<file path="src/rtl/coherence_ctrl_n.sv">
// coherence_ctrl_n: N-CPU MSI snoop controller in front of a single RAM port.
// Arbitrates icache/dcache requests (dcache class first), serialises RAM
// traffic, broadcasts snoops and forwards Modified lines cache-to-cache.
// Optional macro CC_ROUND_ROBIN_EN: round-robin within a class; when it is
// undefined, arbitration is fixed priority (lowest cpuid) with no pointer.
//
// Handshake: a requester raises iREN/dREN/dWEN and holds it; its *wait output
// stays 1 until the transfer completes, then drops to 0 for exactly one cycle
// (load data valid in that cycle). RAM completes on ramstate ACCESS or ERROR.
module coherence_ctrl_n #(
  parameter int CPUS   = 2,
  parameter int WORD_W = 32
) (
  input  logic                     CLK,
  input  logic                     nRST,
  input  logic [CPUS-1:0]          iREN,
  input  logic [CPUS*WORD_W-1:0]   iaddr,
  output logic [CPUS-1:0]          iwait,
  output logic [CPUS*WORD_W-1:0]   iload,
  input  logic [CPUS-1:0]          dREN,
  input  logic [CPUS-1:0]          dWEN,
  input  logic [CPUS*WORD_W-1:0]   daddr,
  input  logic [CPUS*WORD_W-1:0]   dstore,
  output logic [CPUS-1:0]          dwait,
  output logic [CPUS*WORD_W-1:0]   dload,
  input  logic [CPUS-1:0]          cctrans,
  input  logic [CPUS-1:0]          ccwrite,
  output logic [CPUS-1:0]          ccwait,
  output logic [CPUS-1:0]          ccinv,
  output logic [CPUS*WORD_W-1:0]   ccsnoopaddr,
  output logic                     ramREN,
  output logic                     ramWEN,
  output logic [WORD_W-1:0]        ramaddr,
  output logic [WORD_W-1:0]        ramstore,
  input  logic [WORD_W-1:0]        ramload,
  input  logic [1:0]               ramstate,
  output logic [2:0]               dbg_state
);

  localparam int CW = $clog2(CPUS);

  typedef enum logic [2:0] {
    S_IDLE   = 3'd0,
    S_ARB    = 3'd1,
    S_IFETCH = 3'd2,
    S_DWRITE = 3'd3,
    S_SNOOP  = 3'd4,
    S_FWD    = 3'd5,
    S_DFILL  = 3'd6
  } state_t;

  state_t        state_q, state_d;
  logic [CW-1:0] gnt_q, gnt_d;
  logic [CW-1:0] resp_q, resp_d;
  logic          snp_cnt_q, snp_cnt_d;

  logic [WORD_W-1:0] iaddr_a [CPUS];
  logic [WORD_W-1:0] daddr_a [CPUS];
  logic [WORD_W-1:0] dstore_a [CPUS];
  logic [WORD_W-1:0] iload_a [CPUS];
  logic [WORD_W-1:0] dload_a [CPUS];
  logic [WORD_W-1:0] snp_a [CPUS];

  logic [CPUS-1:0] dreq, areq;
  logic            arb_found;
  logic [CW-1:0]   arb_idx;
  int              arb_pos;
  logic            resp_hit;
  logic [CW-1:0]   resp_idx;
  logic            ram_done;
  logic            txn_done;

  // Pack/unpack per-CPU word buses
  for (genvar c = 0; c < CPUS; c++) begin : g_words
    assign iaddr_a[c]  = iaddr[c*WORD_W +: WORD_W];
    assign daddr_a[c]  = daddr[c*WORD_W +: WORD_W];
    assign dstore_a[c] = dstore[c*WORD_W +: WORD_W];
    assign iload[c*WORD_W +: WORD_W]       = iload_a[c];
    assign dload[c*WORD_W +: WORD_W]       = dload_a[c];
    assign ccsnoopaddr[c*WORD_W +: WORD_W] = snp_a[c];
  end

  assign ram_done  = (ramstate == 2'd2) || (ramstate == 2'd3);
  assign dbg_state = state_q;

`ifdef CC_ROUND_ROBIN_EN
  // Pointer holds the cpuid searched first; it moves past the winner on completion
  logic [CW-1:0] ptr_q, ptr_d;

  // Round-robin pointer register
  always_ff @(posedge CLK or negedge nRST) begin
    if (!nRST) ptr_q <= '0;
    else       ptr_q <= ptr_d;
  end

  // Advance pointer to (granted + 1) mod CPUS when a transaction completes
  always_comb begin
    ptr_d = ptr_q;
    if (txn_done) ptr_d = (gnt_q == CW'(CPUS-1)) ? '0 : gnt_q + 1'b1;
  end
`endif

  // Arbiter: dcache class wins outright, then search within the winning class
  always_comb begin
    dreq      = dREN | dWEN;
    areq      = (|dreq) ? dreq : iREN;
    arb_found = 1'b0;
    arb_idx   = '0;
    arb_pos   = 0;
    for (int k = 0; k < CPUS; k++) begin
`ifdef CC_ROUND_ROBIN_EN
      arb_pos = int'(ptr_q) + k;
      if (arb_pos >= CPUS) arb_pos = arb_pos - CPUS;
`else
      arb_pos = k;
`endif
      if (!arb_found && areq[CW'(arb_pos)]) begin
        arb_found = 1'b1;
        arb_idx   = CW'(arb_pos);
      end
    end
  end

  // Snoop responder: lowest other CPU writing back a Modified line
  always_comb begin
    resp_hit = 1'b0;
    resp_idx = '0;
    for (int j = 0; j < CPUS; j++) begin
      if (!resp_hit && CW'(j) != gnt_q && dWEN[CW'(j)] && ccwrite[CW'(j)]) begin
        resp_hit = 1'b1;
        resp_idx = CW'(j);
      end
    end
  end

  // FSM state, grant, responder and snoop-cycle registers
  always_ff @(posedge CLK or negedge nRST) begin
    if (!nRST) begin
      state_q   <= S_IDLE;
      gnt_q     <= '0;
      resp_q    <= '0;
      snp_cnt_q <= 1'b0;
    end else begin
      state_q   <= state_d;
      gnt_q     <= gnt_d;
      resp_q    <= resp_d;
      snp_cnt_q <= snp_cnt_d;
    end
  end

  // Next-state and all outputs; outputs are a function of the registered state
  always_comb begin
    state_d   = state_q;
    gnt_d     = gnt_q;
    resp_d    = resp_q;
    snp_cnt_d = 1'b0;
    txn_done  = 1'b0;
    iwait     = '1;
    dwait     = '1;
    ccwait    = '0;
    ccinv     = '0;
    iload_a   = '{default: '0};
    dload_a   = '{default: '0};
    snp_a     = '{default: '0};
    ramREN    = 1'b0;
    ramWEN    = 1'b0;
    ramaddr   = '0;
    ramstore  = '0;
    case (state_q)
      S_IDLE: begin
        if (|(dREN | dWEN | iREN)) state_d = S_ARB;
      end
      S_ARB: begin
        if (!arb_found) begin
          state_d = S_IDLE;
        end else begin
          gnt_d = arb_idx;
          if (|dreq) begin
            if (dWEN[arb_idx])         state_d = S_DWRITE;
            else if (cctrans[arb_idx]) state_d = S_SNOOP;
            else                       state_d = S_DFILL;
          end else begin
            state_d = S_IFETCH;
          end
        end
      end
      S_IFETCH: begin
        ramREN  = 1'b1;
        ramaddr = iaddr_a[gnt_q];
        if (ram_done) begin
          iwait[gnt_q]   = 1'b0;
          iload_a[gnt_q] = ramload;
          txn_done       = 1'b1;
          state_d        = S_IDLE;
        end
      end
      S_DWRITE: begin
        ramWEN   = 1'b1;
        ramaddr  = daddr_a[gnt_q];
        ramstore = dstore_a[gnt_q];
        if (ram_done) begin
          dwait[gnt_q] = 1'b0;
          txn_done     = 1'b1;
          state_d      = S_IDLE;
        end
      end
      S_SNOOP: begin
        for (int j = 0; j < CPUS; j++) begin
          if (CW'(j) != gnt_q) begin
            ccwait[CW'(j)] = 1'b1;
            ccinv[CW'(j)]  = ccwrite[gnt_q];
            snp_a[j]       = daddr_a[gnt_q];
          end
        end
        // First cycle arms the counter; responses are judged in the second
        if (!snp_cnt_q) begin
          snp_cnt_d = 1'b1;
        end else begin
          resp_d  = resp_idx;
          state_d = resp_hit ? S_FWD : S_DFILL;
        end
      end
      S_FWD: begin
        dload_a[gnt_q] = dstore_a[resp_q];
        ramWEN         = 1'b1;
        ramaddr        = daddr_a[gnt_q];
        ramstore       = dstore_a[resp_q];
        if (ram_done) begin
          dwait[gnt_q]  = 1'b0;
          dwait[resp_q] = 1'b0;
          txn_done      = 1'b1;
          state_d       = S_IDLE;
        end
      end
      S_DFILL: begin
        ramREN  = 1'b1;
        ramaddr = daddr_a[gnt_q];
        if (ram_done) begin
          dwait[gnt_q]   = 1'b0;
          dload_a[gnt_q] = ramload;
          txn_done       = 1'b1;
          state_d        = S_IDLE;
        end
      end
      default: state_d = S_IDLE;
    endcase
  end

endmodule

</file>
<file path="config.mk">
export PLATFORM = ihp-sg13g2
export DESIGN_NAME = coherence_ctrl_n
export DESIGN_NICKNAME = d
export VERILOG_FILES = /design/src/rtl/coherence_ctrl_n.sv
export SDC_FILE = /design/constraint.sdc
export NUM_CORES = 1
export LEC_CHECK = 0
export ABC_AREA = 1
export BUFFER_PORTS_ARGS = -buffer_cell sg13g2_buf_2
export CORE_MARGIN = 30
export CORE_UTILIZATION = 26
export DETAILED_ROUTE_END_ITERATION = 6
export PLACE_DENSITY = 0.87
export SETUP_SLACK_MARGIN = 0.5
export SYNTH_ARGS = -nofsm -noshare
export SYNTH_HDL_FRONTEND = slang
export SYNTH_SLANG_ARGS = --single-unit
export TNS_END_PERCENT = 5
</file>
<file path="constraint.sdc">
create_clock -name CLK -period 0.9 [get_ports CLK]
set_input_delay 0.135 -clock CLK [delete_from_list [all_inputs] [get_ports CLK]]
set_output_delay 0.135 -clock CLK [all_outputs]
set_load 0.02 [all_outputs]
</file>
==> results.cfg, run 1 <==
[clock_network]
cts.path.max_buffers = 2
clk_pin_slew_worst_paths_ns = 0.03
worst_skew_pair_later_pin_latency_ns = 0.16
clock_tree_from_tritoncts = built
cts_buffers = 3
ctsHtreeMaxLevel = 1
cts.root.buffer_cell = sg13g2_buf_4
cts.sink_count = 4

[place]
place.gp.congestion = 0.675
port_buffers = 304
pre_cts_slack_ns = -0.187
dp_hpwl_mm = 24.2

[synth]
netlist_area_sq_um = 3960
synth.ff_latch_count = 4
synth_sequential_area_ratio = 0.0495
synthesis.instances = 480
syn-mean-instance-area_sq_um = 8.26
post_synth_num_cell_types = 19
ys_warn_count = 1

[floorplanning]
tap_cells = 0
floorplan.rows = 32
chipWidth_microns = 183
chipHeight_microns = 183
die_area_sq_um = 33700
io_pins = 507
start_util = 0.267
core_sq_um = 14900

[power]
pwr_density_cell_nw_per_um2 = 725
post_layout_power_uw = 5880
power.ir.vdd_worst_mv = 9.92
power.leakage_uw = 0.491

[routing]
drt_wl_cell_microns = 32.2
metal3_wirelength_mm = 13.6
drt_iter0_drc = 342
vias_per_cell = 4.50
drt_first_pass_iters = 4
routed.top_layer = Metal5
metal4_wirelength_microns = 643
drt.antenna.violating_nets = 0
metal2_length_mm = 12.9
wirelength_mm = 27.2
routed-via-count = 3798
drc = 0

[grt]
grt_usage = 0.0973
antenna_found_initial = 0
grt_pass1_vias = 3752
grt_max_degree = 9
grt_first_pass_wirelength_mm = 34.1
grt.overflow.total = 0

[timing]
worst_slew_pin_slew_ns = 0.137
clock-skew-final_ns = 0.000734
slew-limit-headroom = 0.945
timing_max_transition_violations_final = 0
report.final.hold_viol_count = 0
drv_fanout = 0
setup_viol_count_final = 167
rsz_0062_raised_after_global_routing = yes
final.period_utilization = 1.40
period_minus_slack_ns = 1.26
maxClockFrequency_ghz = 0.793
timing.final.ws_setup_ns = -0.361

[setup_path]
worst-path-max-fanout = 8
cp-end-kind = output pin
required_ns = 0.76
worst-endpoint-arrival_ns = 1.13
worst-setup-path-type = reg2out
critical_path_launch_point_type = flip-flop

[hold_path]
timing.hold.worst.class = in2async

[outcome]
outcome = finished with violations
failing_checks = setup timing

[final_layout]
areaGrowthSynthToFinish_pct = 105
layout-drive-gt1-share = 0.501
antennaDiodeCount = 0
finalNetCount = 1084

[run]
max-cap-violations = 0
## cell usage after synthesis
| cell type | number | area, sq um |
|---|---|---|
| sg13g2_a21oi_1 | 2 | 18.1 |
| sg13g2_buf_1 | 121 | 878 |
| sg13g2_buf_2 | 5 | 45.4 |
| sg13g2_buf_8 | 4 | 94.3 |
| sg13g2_dfrbpq_1 | 4 | 196 |
| sg13g2_inv_1 | 71 | 386 |
| sg13g2_inv_2 | 2 | 14.5 |
| sg13g2_nand2_1 | 42 | 305 |
| sg13g2_nand2_2 | 11 | 120 |
| sg13g2_nand2b_1 | 1 | 9.07 |
| sg13g2_nand2b_2 | 1 | 14.5 |
| sg13g2_nand3_1 | 40 | 363 |
| sg13g2_nor2_1 | 42 | 305 |
| sg13g2_nor2_2 | 1 | 10.9 |
| sg13g2_nor2b_1 | 65 | 590 |
| sg13g2_nor3_1 | 1 | 9.07 |
| sg13g2_o21ai_1 | 65 | 590 |
| sg13g2_tiehi | 1 | 7.26 |
| sg13g2_tielo | 1 | 7.26 |
## worst max-delay path, cell delays in order (launching register included)
cell and delay (ns):
sg13g2_dfrbpq_2 0.21, sg13g2_inv_4 0.03, sg13g2_buf_1 0.07, sg13g2_nor2_2 0.08, sg13g2_nand2b_2 0.13, sg13g2_buf_8 0.10
sg13g2_buf_16 0.08, sg13g2_nand2_2 0.04, sg13g2_o21ai_1 0.06, sg13g2_buf_2 0.16
## per-layer routing
layer | vias to the layer above | track usage
Metal4 | 2 | 0.00317
Metal2 | 1725 | 0.218
Metal1 | 1980 | -
Metal5 | - | 0
Metal3 | 91 | 0.173
## what timing repair did
item	CTS	global route
resized for setup	52	50
pin swaps	4	3
hold buffers	0	0
endpoints found under the setup margin	171	171
gates cloned	0	0
setup buffers	10	12
## final timing paths
| kind | startpoint | endpoint | slack, ns | cells after the start |
|---|---|---|---|---|
| min in group CLK | dWEN[0] | dbg_state[2]$_DFFE_PN0P_ | 0.27 | 6 |
| worst max-delay path | dbg_state[2]$_DFFE_PN0P_ | ramaddr[23] | -0.36 | 9 |
| max in group asynchronous | nRST | dbg_state[0]$_DFFE_PN0P_ | 0.70 | 1 |
| worst min register to register | snp_cnt_q$_DFF_PN0_ | snp_cnt_q$_DFF_PN0_ | 0.27 | 1 |
| worst max register to register | dbg_state[0]$_DFFE_PN0P_ | dbg_state[1]$_DFFE_PN0P_ | -0.27 | 15 |
| worst min-delay path | nRST | dbg_state[2]$_DFFE_PN0P_ | 0.18 | 1 |
## kinds of logic after synthesis
kind of cell | Yosys count | share of synthesized area
flip-flops | 4 | 0.0495
other | 2 | 0.00366
AND/OR/NAND/NOR | 204 | 0.435
buffers and inverters | 203 | 0.358
AO/OA/AOI/OAI | 67 | 0.153
## cell usage in the layout, fill, tap and decap left out, types with 2 or more instances in the layout
master           Yosys  routed
sg13g2_inv_1        71      68
sg13g2_buf_8         4      41
sg13g2_nand2_1      42      28
sg13g2_nor2b_2       0       4
sg13g2_nor2b_1      65      61
sg13g2_tiehi         1       2
sg13g2_dfrbpq_2      0       3
sg13g2_nor2_1       42      19
sg13g2_a21oi_1       2       2
sg13g2_nor2_2        1      24
sg13g2_nand3_1      40      40
sg13g2_buf_1       121      33
sg13g2_buf_4         0      17
sg13g2_nand2_2      11      25
sg13g2_inv_2         2       4
sg13g2_buf_2         5     301
sg13g2_buf_16        0       2
sg13g2_tielo         1     100
sg13g2_o21ai_1      65      65
## power breakdown
| group | total [uW] | switching (uW) | internal, uW |
|---|---|---|---|
| registers | 389 | 45.9 | 343 |
| clock network | 172 | 50.4 | 121 |
| logic | 5320 | 2950 | 2370 |
## layout make-up
type                    instances  area (sq um)
inverters                      73           410
tie cells                     102           740
multi-input cells             271          2480
flip-flops and latches          4           201
clock buffers                   3          43.5
fillers                       912          6760
repair buffers                391          4230
## stage by stage
| stage | instance area (sq um) | hold slack [ns] | util | setup TNS, ns | cells |
|---|---|---|---|---|---|
| final | 8110 | 0.177 | 0.546 | -40.28 | 844 |
| after global placement | 7210 | 0.257 | 0.485 | -15.62 | 819 |
| after floorplan | 4690 | 0.232 | - | -17.02 | 580 |
| after global routing | 8110 | 0.182 | 0.546 | -51.44 | 844 |
| after CTS | 7670 | 0.174 | 0.516 | -37.04 | 832 |
| after detailed placement | 7210 | 0.269 | 0.485 | -18.77 | 819 |
## sequential cells by signal (all words and copies together) (netlist names)
register	flops
snp_cnt_q	1
dbg_state	3
(Power assumes the default switching activity.)
==> inputs of run 2 (changes only) <==
--- a/config.mk
+++ b/config.mk
@@ -8,9 +8,9 @@
 export ABC_AREA = 1
 export BUFFER_PORTS_ARGS = -buffer_cell sg13g2_buf_2
 export CORE_MARGIN = 30
-export CORE_UTILIZATION = 26
+export CORE_UTILIZATION = 31
 export DETAILED_ROUTE_END_ITERATION = 6
-export PLACE_DENSITY = 0.87
+export PLACE_DENSITY = 0.95
 export SETUP_SLACK_MARGIN = 0.5
 export SYNTH_ARGS = -nofsm -noshare
 export SYNTH_HDL_FRONTEND = slang
==> constraint.sdc (replaced) <==
create_clock -name CLK -period 1.5 [get_ports CLK]
set_input_delay 0.225 -clock CLK [delete_from_list [all_inputs] [get_ports CLK]]
set_output_delay 0.225 -clock CLK [all_outputs]
set_load 0.02 [all_outputs]
==> run 2 against run 1 <==
Effect of this change:
- the flow still finishes with violations (setup timing)
- hold slack gained 0.085 ns
- power shrank 43%
- non-clock buffer count shrank 2
- largest power group unchanged
- highest routed layer unchanged
==> results.cfg, run 2 (synthesized netlist as in run 1, its figures left out) <==
[final_layout]
finalNetCount = 1082
mostFrequentLayoutCells = sg13g2_buf_2, sg13g2_tielo, sg13g2_inv_1
post_route_utilization = 0.640
stdcell_count = 842
largest_reg_flops = 3
layout_commonest_cell = sg13g2_buf_2
areaGrowthSynthToFinish_pct = 99.7
antennaDiodeCount = 0
layout-drive-gt1-share = 0.468

[timing]
setup_viol_count_final = 1
slew-limit-headroom = 0.931
drv_fanout = 0
final.period_utilization = 1.00
worst_slew_pin_slew_ns = 0.172
rsz_0062_raised_after_global_routing = yes
maxClockFrequency_ghz = 0.665
timing.final.ws_setup_ns = -0.00287
clock-skew-final_ns = 0.00128
timing_max_transition_violations_final = 0
fin_hold_ws_ns = 0.262
report.final.hold_viol_count = 0
period_minus_slack_ns = 1.50

[floorplanning]
die_area_sq_um = 29900
chipWidth_microns = 173
core_sq_um = 12400
start_util = 0.320
io_pins = 507
floorplan.rows = 29
chipHeight_microns = 173
tap_cells = 0

[setup_path]
max_stage_delay_ns = 0.20
crit_top_cell = sg13g2_buf_1
r2r_setup_slack_ns = -0.003
required_ns = 1.54
critical_path_launch_point_type = flip-flop
worst-r2r-cell-count = 18
critical-path-slowest-cell = sg13g2_dfrbpq_2
crit_chain = inv_4, nand3_1, buf_1, buf_1, buf_1, buf_1, buf_1, buf_1, buf_1, buf_1, buf_1, buf_1, buf_1, nand3_1, nand2b_1, nand2_2, nand2_1, nand2_1
regToRegStartpoint = dbg_state[2]$_DFFE_PN0P_
crit-reg2reg-capture = dbg_state[2]$_DFFE_PN0P_
worst-setup-path-type = reg2reg
worst-endpoint-arrival_ns = 1.54
worst-path-max-fanout = 4
cp-end-kind = flip-flop
crit_end = dbg_state[2]$_DFFE_PN0P_
worst_setup_path_startpoint = dbg_state[2]$_DFFE_PN0P_

[place]
place.gp.congestion = 0.668
placed_cells = 804
port_buffers = 304
dp_hpwl_mm = 24.1

[routing]
vias_per_cell = 4.82
wirelength_mm = 28.3
drt_wl_cell_microns = 33.6
drt_iter0_drc = 338
drt_first_pass_iters = 5
routed-via-count = 4057
drc = 0
drt.antenna.violating_nets = 0

[outcome]
outcome = finished with violations
failing_checks = setup timing

[clock_network]
worst_skew_pair_later_pin_latency_ns = 0.15
clk_pin_slew_worst_paths_ns = 0.03
ctsHtreeMaxLevel = 1
clock_tree_from_tritoncts = built
cts.root.buffer_cell = sg13g2_buf_4
cts.sink_count = 4
postCtsHoldBufs = 0
cts.path.max_buffers = 2
cts_buffers = 3

[power]
power.ir.vdd_worst_mv = 5.39
pwr_density_cell_nw_per_um2 = 427
power.leakage_uw = 0.354

[grt]
grt_first_pass_wirelength_mm = 35.2
grt_max_degree = 9
grt.overflow.total = 0
antenna_found_initial = 0
grt_usage = 0.112
grt_pass1_vias = 3651

[hold_path]
timing.hold.worst.class = in2async

[run]
max-cap-violations = 0
## run 2: cell count changes in the layout (fill, tap and decap cells not counted), sizes merged
cell  before  now
buf      394  392
## run 2: critical path: cells and delay by family, from the launching register on
family | cells | cell delay, ns
buffers and inverters | 12 | 0.79
DFF | 1 | 0.20
and+or+nand+nor | 6 | 0.39
## run 2: through the flow
stage                     instance area, sq um  setup TNS [ns]  worst slack [ns]  power, uW
after floorplan                           4690               0             0.325       1640
after detailed placement                  6850               0             0.160       2600
after global routing                      7910          -0.362            -0.117       3570
final                                     7910        -0.00287          -0.00287       3380
after global placement                    6850               0             0.167       2580
after CTS                                 7230               0             0.122       2940
## run 2: worst min path at each step
| stage | startpoint | end | slack (ns) | cells after the start |
|---|---|---|---|---|
| detailed placement | snp_cnt_q$_DFF_PN0_ | snp_cnt_q$_DFF_PN0_ | 0.27 | 1 |
| CTS | nRST | dbg_state[1]$_DFFE_PN0P_ | 0.26 | 1 |
| floorplan | snp_cnt_q$_DFF_PN0_ | snp_cnt_q$_DFF_PN0_ | 0.24 | 1 |
| finish | nRST | dbg_state[2]$_DFFE_PN0P_ | 0.26 | 1 |
| global route | nRST | dbg_state[2]$_DFFE_PN0P_ | 0.26 | 1 |
| global placement | snp_cnt_q$_DFF_PN0_ | snp_cnt_q$_DFF_PN0_ | 0.26 | 1 |
## run 2: final cells by class
| class | instances | area [sq um] |
|---|---|---|
| inverters | 73 | 414 |
| flip-flops and latches | 4 | 201 |
| multi-input cells | 271 | 2450 |
| repair buffers | 389 | 4070 |
| clock buffers | 3 | 43.5 |
| fillers | 678 | 4450 |
| tie cells | 102 | 740 |
## run 2: per-layer routing
layer,global-route usage,vias up,wire (microns)
Metal1,-,1984,-
Metal4,0.00175,6,1150
Metal2,0.241,1885,12700
Metal5,0,-,60
Metal3,0.207,182,14400
## run 2: power breakdown
part	total (uW)	internal [uW]	switching (uW)
Clock	103	72.5	30.1
Combinational	3050	1270	1780
Sequential	232	206	26.2
## run 2: repair_timing
action | 4_1_cts | 5_1_grt
cloned | 0 | 0
setup buffers | 29 | 6
pin swaps | 4 | 19
setup endpoints to repair | 166 | 166
gates resized for setup | 33 | 80
==> inputs of run 3 (changes only) <==
--- a/config.mk
+++ b/config.mk
@@ -7,12 +7,14 @@
 export LEC_CHECK = 0
 export ABC_AREA = 1
 export BUFFER_PORTS_ARGS = -buffer_cell sg13g2_buf_2
+export CELL_PAD_IN_SITES_DETAIL_PLACEMENT = 0
+export CELL_PAD_IN_SITES_GLOBAL_PLACEMENT = 1
 export CORE_MARGIN = 30
-export CORE_UTILIZATION = 31
+export CORE_UTILIZATION = 15
 export DETAILED_ROUTE_END_ITERATION = 6
-export PLACE_DENSITY = 0.95
+export PLACE_DENSITY = 0.91
 export SETUP_SLACK_MARGIN = 0.5
 export SYNTH_ARGS = -nofsm -noshare
 export SYNTH_HDL_FRONTEND = slang
 export SYNTH_SLANG_ARGS = --single-unit
-export TNS_END_PERCENT = 5
+export TNS_END_PERCENT = 100
==> constraint.sdc (replaced) <==
create_clock -name CLK -period 1.4 [get_ports CLK]
set_input_delay 0.21 -clock CLK [delete_from_list [all_inputs] [get_ports CLK]]
set_output_delay 0.21 -clock CLK [all_outputs]
set_load 0.02 [all_outputs]
==> run 3 against run 2 <==
Effect of this change:
- via count fell by 2.8%
- largest cell class unchanged
- die area grew 65%
- core utilization down 24 points
- power is 50% higher
- routed wire length up 5.4%
- setup slack better by 0.088 ns
- the run now ends clean
==> results.cfg, run 3 (synthesized netlist as in run 1, its figures left out) <==
[outcome]
outcome = completed

[routing]
drt.antenna.violating_nets = 0
drt_first_pass_iters = 4
wirelength_mm = 29.8
routed-via-count = 3943
drt_wl_cell_microns = 34.8
drc = 0
vias_per_cell = 4.61
drt_iter0_drc = 259

[grt]
global_route.peak_usage_layer = Metal2
grt_first_pass_wirelength_mm = 37.8
grt_usage = 0.0727
grt_max_degree = 9
grt.metal2_usage = 0.178
antenna_found_initial = 0
use_metal4 = 0
grt.overflow.total = 0
grt.metal3_usage = 0.119
grt_pass1_vias = 4088

[timing]
drv_fanout = 0
timing_max_transition_violations_final = 0
maxClockFrequency_ghz = 0.761
setup_viol_count_final = 0
timing.final.ws_setup_ns = 0.0856
clock-skew-final_ns = 0.000657
rsz_0062_raised_after_global_routing = yes
final.period_utilization = 0.939
report.final.hold_viol_count = 0
worst_slew_pin_slew_ns = 0.178
period_minus_slack_ns = 1.31
slew-limit-headroom = 0.929

[floorplanning]
io_pins = 507
chipHeight_microns = 223
tap_cells = 0
core_sq_um = 25800
start_util = 0.154
die_area_sq_um = 49500
floorplan.rows = 42
chipWidth_microns = 223

[setup_path]
worst-endpoint-arrival_ns = 1.10
critical_path_launch_point_type = flip-flop
crit_family = buffers and inverters
cp-end-kind = output pin
crit_chain = inv_2, nand3_1, buf_1, buf_2, buf_8, buf_16, buf_16, o21ai_1, buf_2
worst-setup-path-type = reg2out
worst-path-max-fanout = 7
max_stage_delay_ns = 0.20
required_ns = 1.19
critical-path-slowest-cell = sg13g2_dfrbpq_2
cp.buffers_inverters = 7

[power]
power.ir.vdd_worst_mv = 21.5
pwr_density_cell_nw_per_um2 = 493
power.leakage_uw = 1.09

[hold_path]
timing.hold.worst.class = in2async

[final_layout]
layout-drive-gt1-share = 0.620
areaGrowthSynthToFinish_pct = 159
layout_commonest_cell = sg13g2_buf_2
largest_reg_flops = 3
combined_area_of_the_multi_input_logic_cells_sq_um = 2810
mostFrequentLayoutCells = sg13g2_buf_2, sg13g2_tielo, sg13g2_buf_8
post_route_utilization = 0.398
fillers = 1643
sequential_cell_area_sq_um = 201
antennaDiodeCount = 0
finalNetCount = 1094

[clock_network]
ctsHtreeMaxLevel = 1
clk_pin_slew_worst_paths_ns = 0.02
cts.path.max_buffers = 2
worst_skew_pair_later_pin_latency_ns = 0.12
clock_tree_from_tritoncts = built
cts.root.buffer_cell = sg13g2_buf_8
cts_buffers = 3
cts.sink_count = 4
postCtsHoldBufs = 0

[place]
dp_hpwl_mm = 25.0
port_buffers = 304
pre_cts_slack_ns = -0.000254
place.gp.congestion = 0.646

[run]
max-cap-violations = 0
==> run 3: cell count changes in the layout (fill, tap and decap cells not counted) <==
cell,delta
sg13g2_nand2_2,+20
sg13g2_buf_8,+67
sg13g2_buf_4,-4
sg13g2_inv_4,+2
sg13g2_buf_2,-52
sg13g2_nand2_1,-20
sg13g2_nor2_1,-30
sg13g2_nor2b_1,-49
sg13g2_buf_16,+24
sg13g2_inv_1,-2
sg13g2_nor2_2,+30
sg13g2_nor2b_2,+49
sg13g2_buf_1,-22
==> run 3: worst reg2reg max path, stage delays in order (launching register included) <==
cell and delay (ns):
sg13g2_dfrbpq_2 0.20, sg13g2_inv_2 0.04, sg13g2_buf_1 0.06, sg13g2_buf_1 0.07, sg13g2_nand3_1 0.10, sg13g2_buf_8 0.12
sg13g2_buf_16 0.08, sg13g2_buf_8 0.07, sg13g2_buf_8 0.07, sg13g2_nor2_2 0.08, sg13g2_buf_1 0.09, sg13g2_buf_1 0.06
sg13g2_buf_1 0.06
==> run 3: final timing paths <==
check                                               from  slack (ns)                        to  depth (start not counted)
worst max-delay path            dbg_state[1]$_DFFE_PN0P_        0.09                 dload[12]                          9
worst min register to register  dbg_state[1]$_DFFE_PN0P_        0.43  dbg_state[1]$_DFFE_PN0P_                          3
max in group asynchronous                           nRST        1.09  dbg_state[2]$_DFFE_PN0P_                          1
worst min-delay path                                nRST        0.29  dbg_state[1]$_DFFE_PN0P_                          1
min in group CLK                                 dWEN[0]        0.39  dbg_state[2]$_DFFE_PN0P_                          6
worst max register to register  dbg_state[1]$_DFFE_PN0P_        0.17       snp_cnt_q$_DFF_PN0_                         12
==> run 3: final cells by class <==
type | count | share of cell area
clock buffers | 4 | 0.00760
inverters | 73 | 0.0414
multi-input cells | 271 | 0.274
flip-flops and latches | 4 | 0.0196
tie cells | 102 | 0.0721
repair buffers | 401 | 0.586
==> run 3: routing by layer <==
metal / vias to the layer above / wire [microns]
Metal1: 2006 / -
Metal2: 1862 / 15700
Metal3: 75 / 13600
Metal4: 0 / 490
Metal5: - / 0
==> run 3: what timing repair did <==
action                                  4_1_cts  5_1_grt
endpoints found under the setup margin      167      168
resized for setup                           228       58
setup buffers                                41        9
pin swaps                                    12       16
endpoints found under the hold margin         0        0
cloned                                        0        0
==> run 3: power breakdown <==
part	switching (uW)	internal, uW	total (uW)
Clock	43.2	165	209
Sequential	31.9	221	253
Combinational	2180	2420	4590
==> run 3: per-stage QoR <==
step	hold WS [ns]	std cells	area [sq um]	TNS, ns	total power [uW]
6_report	0.290	855	10300	0	5060
5_1_grt	0.293	855	10300	0	5320
4_1_cts	0.288	846	9630	0	4610
3_5_place_dp	0.269	801	7120	-0.000254	2930
3_3_place_gp	0.259	801	7120	0	2930
2_1_floorplan	0.239	580	5080	0	1910
